## src/rtl/reg_file_param.sv

```systemverilog
// Parameterised register file: N_RD registered read ports, one write port,
// r0 hardwired to zero, and a bulk-clear sweep that zeroes one entry per cycle.
//
// Ports:
//   clk      : clock; all state changes on the rising edge
//   clr_n    : asynchronous active-low reset
//   we       : write enable
//   wr_addr  : write address
//   wr_data  : write data
//   rd_addr  : packed read addresses, port k at [k*ADDR_W +: ADDR_W]
//   rd_data  : packed registered read data, port k at [k*DATA_W +: DATA_W]
//   clr_req  : single-cycle request to start a clear sweep
//   busy     : high while the sweep runs
//   clr_done : one-cycle pulse after the final sweep entry is cleared
//
// Optional feature macro: REGFILE_BYPASS_EN
//   When defined, a write forwards its data to any read port that samples
//   the same address on the same edge. When undefined, that read returns
//   the pre-write contents.

module reg_file_param #(
  parameter int DATA_W = 32,
  parameter int ADDR_W = 5,
  parameter int N_RD   = 2
) (
  input  logic                     clk,
  input  logic                     clr_n,
  input  logic                     we,
  input  logic [ADDR_W-1:0]        wr_addr,
  input  logic [DATA_W-1:0]        wr_data,
  input  logic [N_RD*ADDR_W-1:0]   rd_addr,
  output logic [N_RD*DATA_W-1:0]   rd_data,
  input  logic                     clr_req,
  output logic                     busy,
  output logic                     clr_done
);

  localparam int DEPTH = 2 ** ADDR_W;

  typedef enum logic {
    IDLE  = 1'b0,
    SWEEP = 1'b1
  } state_t;

  state_t            state_q;
  state_t            state_d;
  logic [ADDR_W-1:0] idx_q;
  logic [ADDR_W-1:0] idx_d;
  logic              done_q;
  logic              done_d;

  logic [DATA_W-1:0] mem_q [DEPTH];
  logic [DATA_W-1:0] rd_q  [N_RD];
  logic [DATA_W-1:0] rd_d  [N_RD];

  logic sweep_clr;
  logic wr_ok;

  // State register
  always_ff @(posedge clk or negedge clr_n) begin
    if (!clr_n) begin
      state_q <= IDLE;
      idx_q   <= '0;
      done_q  <= 1'b0;
    end else begin
      state_q <= state_d;
      idx_q   <= idx_d;
      done_q  <= done_d;
    end
  end

  // Next-state logic
  always_comb begin
    state_d = state_q;
    idx_d   = idx_q;
    done_d  = 1'b0;
    unique case (state_q)
      IDLE: begin
        if (clr_req) begin
          state_d = SWEEP;
          idx_d   = '0;
        end
      end
      SWEEP: begin
        // Wraps to zero after the last entry, leaving IDLE with index 0.
        idx_d = idx_q + ADDR_W'(1);
        if (idx_q == {ADDR_W{1'b1}}) begin
          state_d = IDLE;
          done_d  = 1'b1;
        end
      end
      default: begin
        state_d = IDLE;
        idx_d   = '0;
      end
    endcase
  end

  // Output logic
  always_comb begin
    busy      = (state_q == SWEEP);
    clr_done  = done_q;
    sweep_clr = (state_q == SWEEP);
    // A clr_req cycle drops any write; r0 is never stored.
    wr_ok     = we && (state_q == IDLE) && !clr_req
                && (wr_addr != '0);
  end

  // Storage
  always_ff @(posedge clk or negedge clr_n) begin
    if (!clr_n) begin
      for (int i = 0; i < DEPTH; i++) begin
        mem_q[i] <= '0;
      end
    end else if (sweep_clr) begin
      mem_q[idx_q] <= '0;
    end else if (wr_ok) begin
      mem_q[wr_addr] <= wr_data;
    end
  end

  // Read ports
  for (genvar k = 0; k < N_RD; k++) begin : g_rd
    logic [ADDR_W-1:0] ra;

    assign ra = rd_addr[k*ADDR_W +: ADDR_W];

    always_comb begin
      rd_d[k] = '0;
      if (!sweep_clr && (ra != '0)) begin
        rd_d[k] = mem_q[ra];
`ifdef REGFILE_BYPASS_EN
        if (wr_ok && (wr_addr == ra)) begin
          rd_d[k] = wr_data;
        end
`endif
      end
    end

    assign rd_data[k*DATA_W +: DATA_W] = rd_q[k];
  end

  always_ff @(posedge clk or negedge clr_n) begin
    if (!clr_n) begin
      for (int k = 0; k < N_RD; k++) begin
        rd_q[k] <= '0;
      end
    end else begin
      for (int k = 0; k < N_RD; k++) begin
        rd_q[k] <= rd_d[k];
      end
    end
  end

endmodule

```

## config.mk

```make
export PLATFORM = asap7
export DESIGN_NAME = reg_file_param
export DESIGN_NICKNAME = d
export VERILOG_FILES = /design/src/rtl/reg_file_param.sv
export SDC_FILE = /design/constraint.sdc
export NUM_CORES = 2
export LEC_CHECK = 0
export BUFFER_PORTS_ARGS = -buffer_cell BUFx2_ASAP7_75t_R
export CAP_MARGIN = 10
export CORE_MARGIN = 1.2
export CORE_UTILIZATION = 25
export CORNER = WC
export CTS_CLUSTER_DIAMETER = 25
export DETAILED_ROUTE_END_ITERATION = 10
export MAX_ROUTING_LAYER = M5
export SYNTH_ARGS = -nofsm -noshare
export SYNTH_HDL_FRONTEND = slang
export SYNTH_SLANG_ARGS = --single-unit
```

## constraint.sdc

```tcl
# times in ps, capacitances in fF
create_clock -name clk -period 560 [get_ports clk]
set_input_delay 112 -clock clk [delete_from_list [all_inputs] [get_ports clk]]
set_output_delay 112 -clock clk [all_outputs]
set_load 2 [all_outputs]
```

Word level (Yosys, flattened, before mapping)

Cells that the tools add are included.

RAM bits: 0
Memories: 0
Input bits: 51
Memory bits (read-only): 0
Word-level logic and storage cells: 88
Bits in latches: 0
Register bits after elaboration: 1095

Bitwise operators: 7
Shifts and indexed selects: 0
$add $sub $neg: 1
Equal/unequal tests: 2
Multiply operators: 0
Div/mod/pow operators: 0
$lt $le $gt $ge: 6
Reductions and logical operators: 13
Multiplexer cells: 22

Operators by type and width:

| kind                 | count |
|---|---|
| $mux 1024            | 2 |
| $and 1024x1024->1024 | 1 |
| $bwmux 1024          | 1 |
| $not 1024->1024      | 1 |
| $bmux 32 s5          | 2 |
| $demux 32 s5         | 2 |
| $mux 32              | 8 |
| $ge 6x6->1 const B   | 4 |
| $not 5->6            | 4 |
| $reduce_bool 5->1    | 3 |
| $lt 6x1->1 const B   | 2 |
| $pmux 5 s2           | 1 |
| $logic_and 1x1->1    | 7 |
| $add 5x1->5 const B  | 1 |
| $eq 5x5->1 const B   | 1 |
| $mux 5               | 1 |
| $mux 1               | 4 |
| $logic_not 1->1      | 2 |
| $ne 2x2->1 const B   | 1 |
| $pmux 1 s2           | 1 |
| $reduce_bool 2->1    | 1 |
| $not 1->1            | 1 |

Logic depth before layout (Yosys ltp)

Depth in word-level cells: 8
Mapped depth: 10
Depth with buffers taken out: 6

Worst setup path before layout

No wires, ideal clock.

Path kind: input port to flip-flop
From: input port rd_addr[0]
To: register rd_q, in the netlist rd_data[5]
Cell stages on the path: 9
Data arrival time: 473.2 ps
Required time: 526.0 ps
Setup time: 34.0 ps
Path slack: 52.7 ps
Path buffers: 3
Path through: BUFx4f -> BUFx3 -> BUFx2 -> AND2x2 -> AO21x1 -> AO222x2 -> OR4x1 -> OAI21x1 -> OA21x2

RTL lines:

| item                            | line | source |
|---|---|---|
| from (decl)                     | 31   | `input logic [N_RD*ADDR_W-1:0] rd_addr,` |
| to (signal, indexed assignment) | 150  | `rd_q[k] <= rd_d[k];` |
| to (decl)                       | 53   | `logic [DATA_W-1:0] rd_q [N_RD];` |

Final worst setup path

From: register idx_q[0]
To: register mem_q[979] (netlist name)

Longest elaborated chain between the ends: 8

RTL lines:

| item                                                                  | line | source |
|---|---|---|
| from (decl)                                                           | 47   | `logic [ADDR_W-1:0] idx_q;` |
| from (signal assigned)                                                | 67   | `idx_q <= idx_d;` |
| $not 5->6 (implied by the code) *                                     | 116  | `mem_q[idx_q] <= '0;` |
| $ge 6x6->1 (implied by the code) / $lt 6x1->1 (equally long branches) | 116  |  |
| $logic_and 1x1->1 (implied by the code)                               | 116  |  |
| $mux 32 (implied by the code)                                         | 116  |  |
| $demux 32 s5 *                                                        | 116  |  |
| $not 1024->1024 (no source line) *                                    | -    |  |
| $and 1024x1024->1024 (no source line) *                               | -    |  |
| $mux 1024 *                                                           | 115  | `end else if (sweep_clr) begin` |
| to (signal, indexed assignment)                                       | 118  | `mem_q[wr_addr] <= wr_data;` |
| to (decl)                                                             | 52   | `logic [DATA_W-1:0] mem_q [DEPTH];` |

Every way passes the cells marked *; elsewhere a longest branch is shown, timed or not.
A chain may end at the register's enable or synchronous reset.

==> results.yml <==
finish:
  drive_gt1_frac: 0.260
  stdcell_count: 8852
  syn_to_final_growth_pct: 8.88
  ff_latch_area_um2: 415
  final_area_mm2: 0.00106
  multiInputGateArea_um2: 440
  diodes: 0
  layout.nets: 8159
  nFillCells: 16600
clock_tree:
  numCtsBuffers: 66
  clk_pin_slew_ps: 24
  clockRootBuffer: "BUFx16f"
  htreeDepth: 3
  clk_latency_ps: 138
  tritoncts: "built"
  cts-resized-gates: 0
  clockBufferDepth: 3
  cts_setup_buffers: 0
  cts_hold_buf: 0
  clkSinkCount: 1095
worst_setup_path:
  worstPathArrival_ps: 665
  start_kind: "flop"
  reg2reg_from: "idx_q[0]"
  path_cells: "INVx1, AND2x2, AND4x1, BUFx5, OAI21x1, OA21x2"
  r2r_cells: 6
  cp.required_ps: 679
  reg2reg_setup_slack_ps: 13
  r2r-end: "mem_q[979]"
  cp-end-kind: "flop"
  crit_path_max_fanout: 17
  slowest_stage: "DFFASRHQNx1"
  critPathMaxStageDelay_ps: 129
  critPathKind: "flop to flop"
global_route:
  first_global_vias: 66000
  grt_pass1_wl_um: 49600
  grt_overflow_total: 0
  grtUsageTotal: 0.131
  grt_start_max_net_pins: 97
floorplan:
  core_mm2: 0.00387
  die_width_um: 64.9
  dieArea_mm2: 0.00421
  die_h_um: 64.9
  start_util: 0.252
  num_rows: 230
  ios: 117
timing:
  setup_violations: 0
  slew_violations: 0
  min_period_over_period: 0.976
  skew_ps: 15.0
  max_freq_ghz: 1.83
  worst_slack_ps: 13.5
  hold_violations: 0
  slew_headroom: 0.0313
  fin_crit_ps: 547
  rsz0062_at_grt: "no"
  fin_tns_setup_ps: 0
  worstMarginPinSlew_ps: 310
detailed_routing:
  dr.pass1.iters: 5
  antenna_left: 0
  drc: 0
  drt-total-wl_um: 37000
  num_vias: 82500
  first_iter_violations: 2915
  wl_per_cell_um: 4.18
  viasPerCell: 9.32
yosys:
  synthSimpleGateAreaFrac: 0.155
  ys_types: 34
  synthAdderAreaFrac: 0
  synth_compound_area_frac: 0.296
  yosysSeqAreaShare: 0.426
  yosys_warnings: 1
  synthCells: 7354
  yosysTopAreaCellShare: 0.426
  synth_comb_area_leader: "compound AO/OA/AOI/OAI gates"
  ys_seq_elements: 1095
  synth.cell_area_um2: 975
  synthXorXnorAreaFrac: 0.000164
  avgSynthCellArea_um2: 0.133
  synth_area_leaders: "DFFASRHQNx1 43%, OA211x2 12%, NAND2x1 8.8%"
  yosysTopAreaCell: "DFFASRHQNx1"
worst_hold_path:
  min-delay-start: "clr_req"
  hold_depth: 2
  hp-class: "input pin to flop"
  hold_end: "busy"
power_and_ir_drop:
  p_leak_nw: 10800
  irDropWorstVdd_mv: 2.86
  power_density_mw_per_mm2: 5030
status:
  status: "complete, no violations"
place:
  dp_slack_ps: -14.8
  gp_congestion: 0.704
  io_buffers: 116
  place_inst: 8732
  dp_hpwl_um: 23900
  placed_area_mm2: 0.00103
job:
  cap_violations: 0
## registers in the layout, summed over array words and instances (netlist names)
name / count
mem_q: 1024
clr_done: 1
idx_q: 5
rd_data: 64
busy: 1
## layer usage
metal  track usage  vias up  routed length, um
M7               -        -                  0
M6               -        0                  0
M5          0.0193        0               1210
M4          0.0373      763               6440
M3           0.198     8957              17200
M2           0.238    47100              12200
M1               -    25700                  -
## area by class of cell
cell class              instances  share of cell area
tie cells                    1095              0.0451
multi-input cells            4229               0.414
well taps                     692              0.0190
clock inverters                25             0.00251
flip-flops and latches       1095               0.391
repair buffers                602              0.0544
inverters                    1019              0.0423
clock buffers                  95              0.0318
## how the worst max path moves through the flow
stage | depth (start not counted) | to | start
global route | 8 | mem_q[932] | busy
floorplan | 9 | rd_data[5] | rd_addr[0]
finish | 6 | mem_q[979] | idx_q[0]
detailed placement | 9 | rd_data[46] | rd_addr[5]
CTS | 8 | mem_q[937] | busy
global placement | 9 | rd_data[46] | rd_addr[5]
## cells in the mapped netlist, drive strengths merged
cell and instances:
NAND2 977, AOI211 1, AO22 478, XOR2 1, AND3 115, OAI22 1
OR4 180, OR3 140, AO221 6, AO21 374, AOI22 3, OA21 309
AND4 15, AO33 1, TIEHI 1, NOR2 197, AO32 199, INV 1019
AND5 3, BUF 1010, AOI21 4, AND2 39, AO222 3, OAI21 131
OR2 4, OA211 1032, OR5 16, DFFASRHQN 1095
## worst max-delay path, delay by kind of cell (launching register included)
family | cells | cell delay (ps)
DFF | 1 | 129
AOI/OAI and AO/OA | 2 | 70
buffers and inverters | 2 | 139
and+or+nand+nor | 2 | 132
## placed cells by master (no fill, tap or decap), drive strengths merged, types with 2 or more instances in the layout
| cell type | n |
|---|---|
| AND2 | 39 |
| AND3 | 115 |
| AND4 | 15 |
| AND5 | 3 |
| AO21 | 374 |
| AO22 | 478 |
| AO221 | 6 |
| AO222 | 3 |
| AO32 | 199 |
| AOI21 | 4 |
| AOI22 | 3 |
| BUF | 697 |
| CKINVDC | 2 |
| DFFASRHQN | 1095 |
| INV | 1042 |
| NAND2 | 977 |
| NOR2 | 197 |
| OA21 | 309 |
| OA211 | 1032 |
| OAI21 | 131 |
| OR2 | 4 |
| OR3 | 140 |
| OR4 | 180 |
| OR5 | 16 |
| TIEHI | 1095 |
## through the flow
step | power, mW | hold WS, ps | util
after floorplan | 3.19 | 83.8 | -
after global placement | 3.52 | 87.6 | 0.265
after detailed placement | 3.54 | 86.8 | 0.265
after CTS | 5.29 | 6.86 | 0.274
after global routing | 5.46 | 15.0 | 0.274
final | 5.34 | 25.6 | 0.274
## cells by family after synthesis
kind of cell / count (synthesis)
other: 1
xor gates and xnor gates: 1
AOI/OAI and AO/OA: 2542
and+or+nand+nor: 1686
buffers and inverters: 2029
DFF: 1095
## report_power, final
group	internal (mW)	leakage [nW]	switching, mW
sequential	1.64	2070	0.308
clock	1.08	785	0.699
combinational	0.743	7960	0.860
total	3.46	10800	1.87
Power figures use the tool's default switching activity.
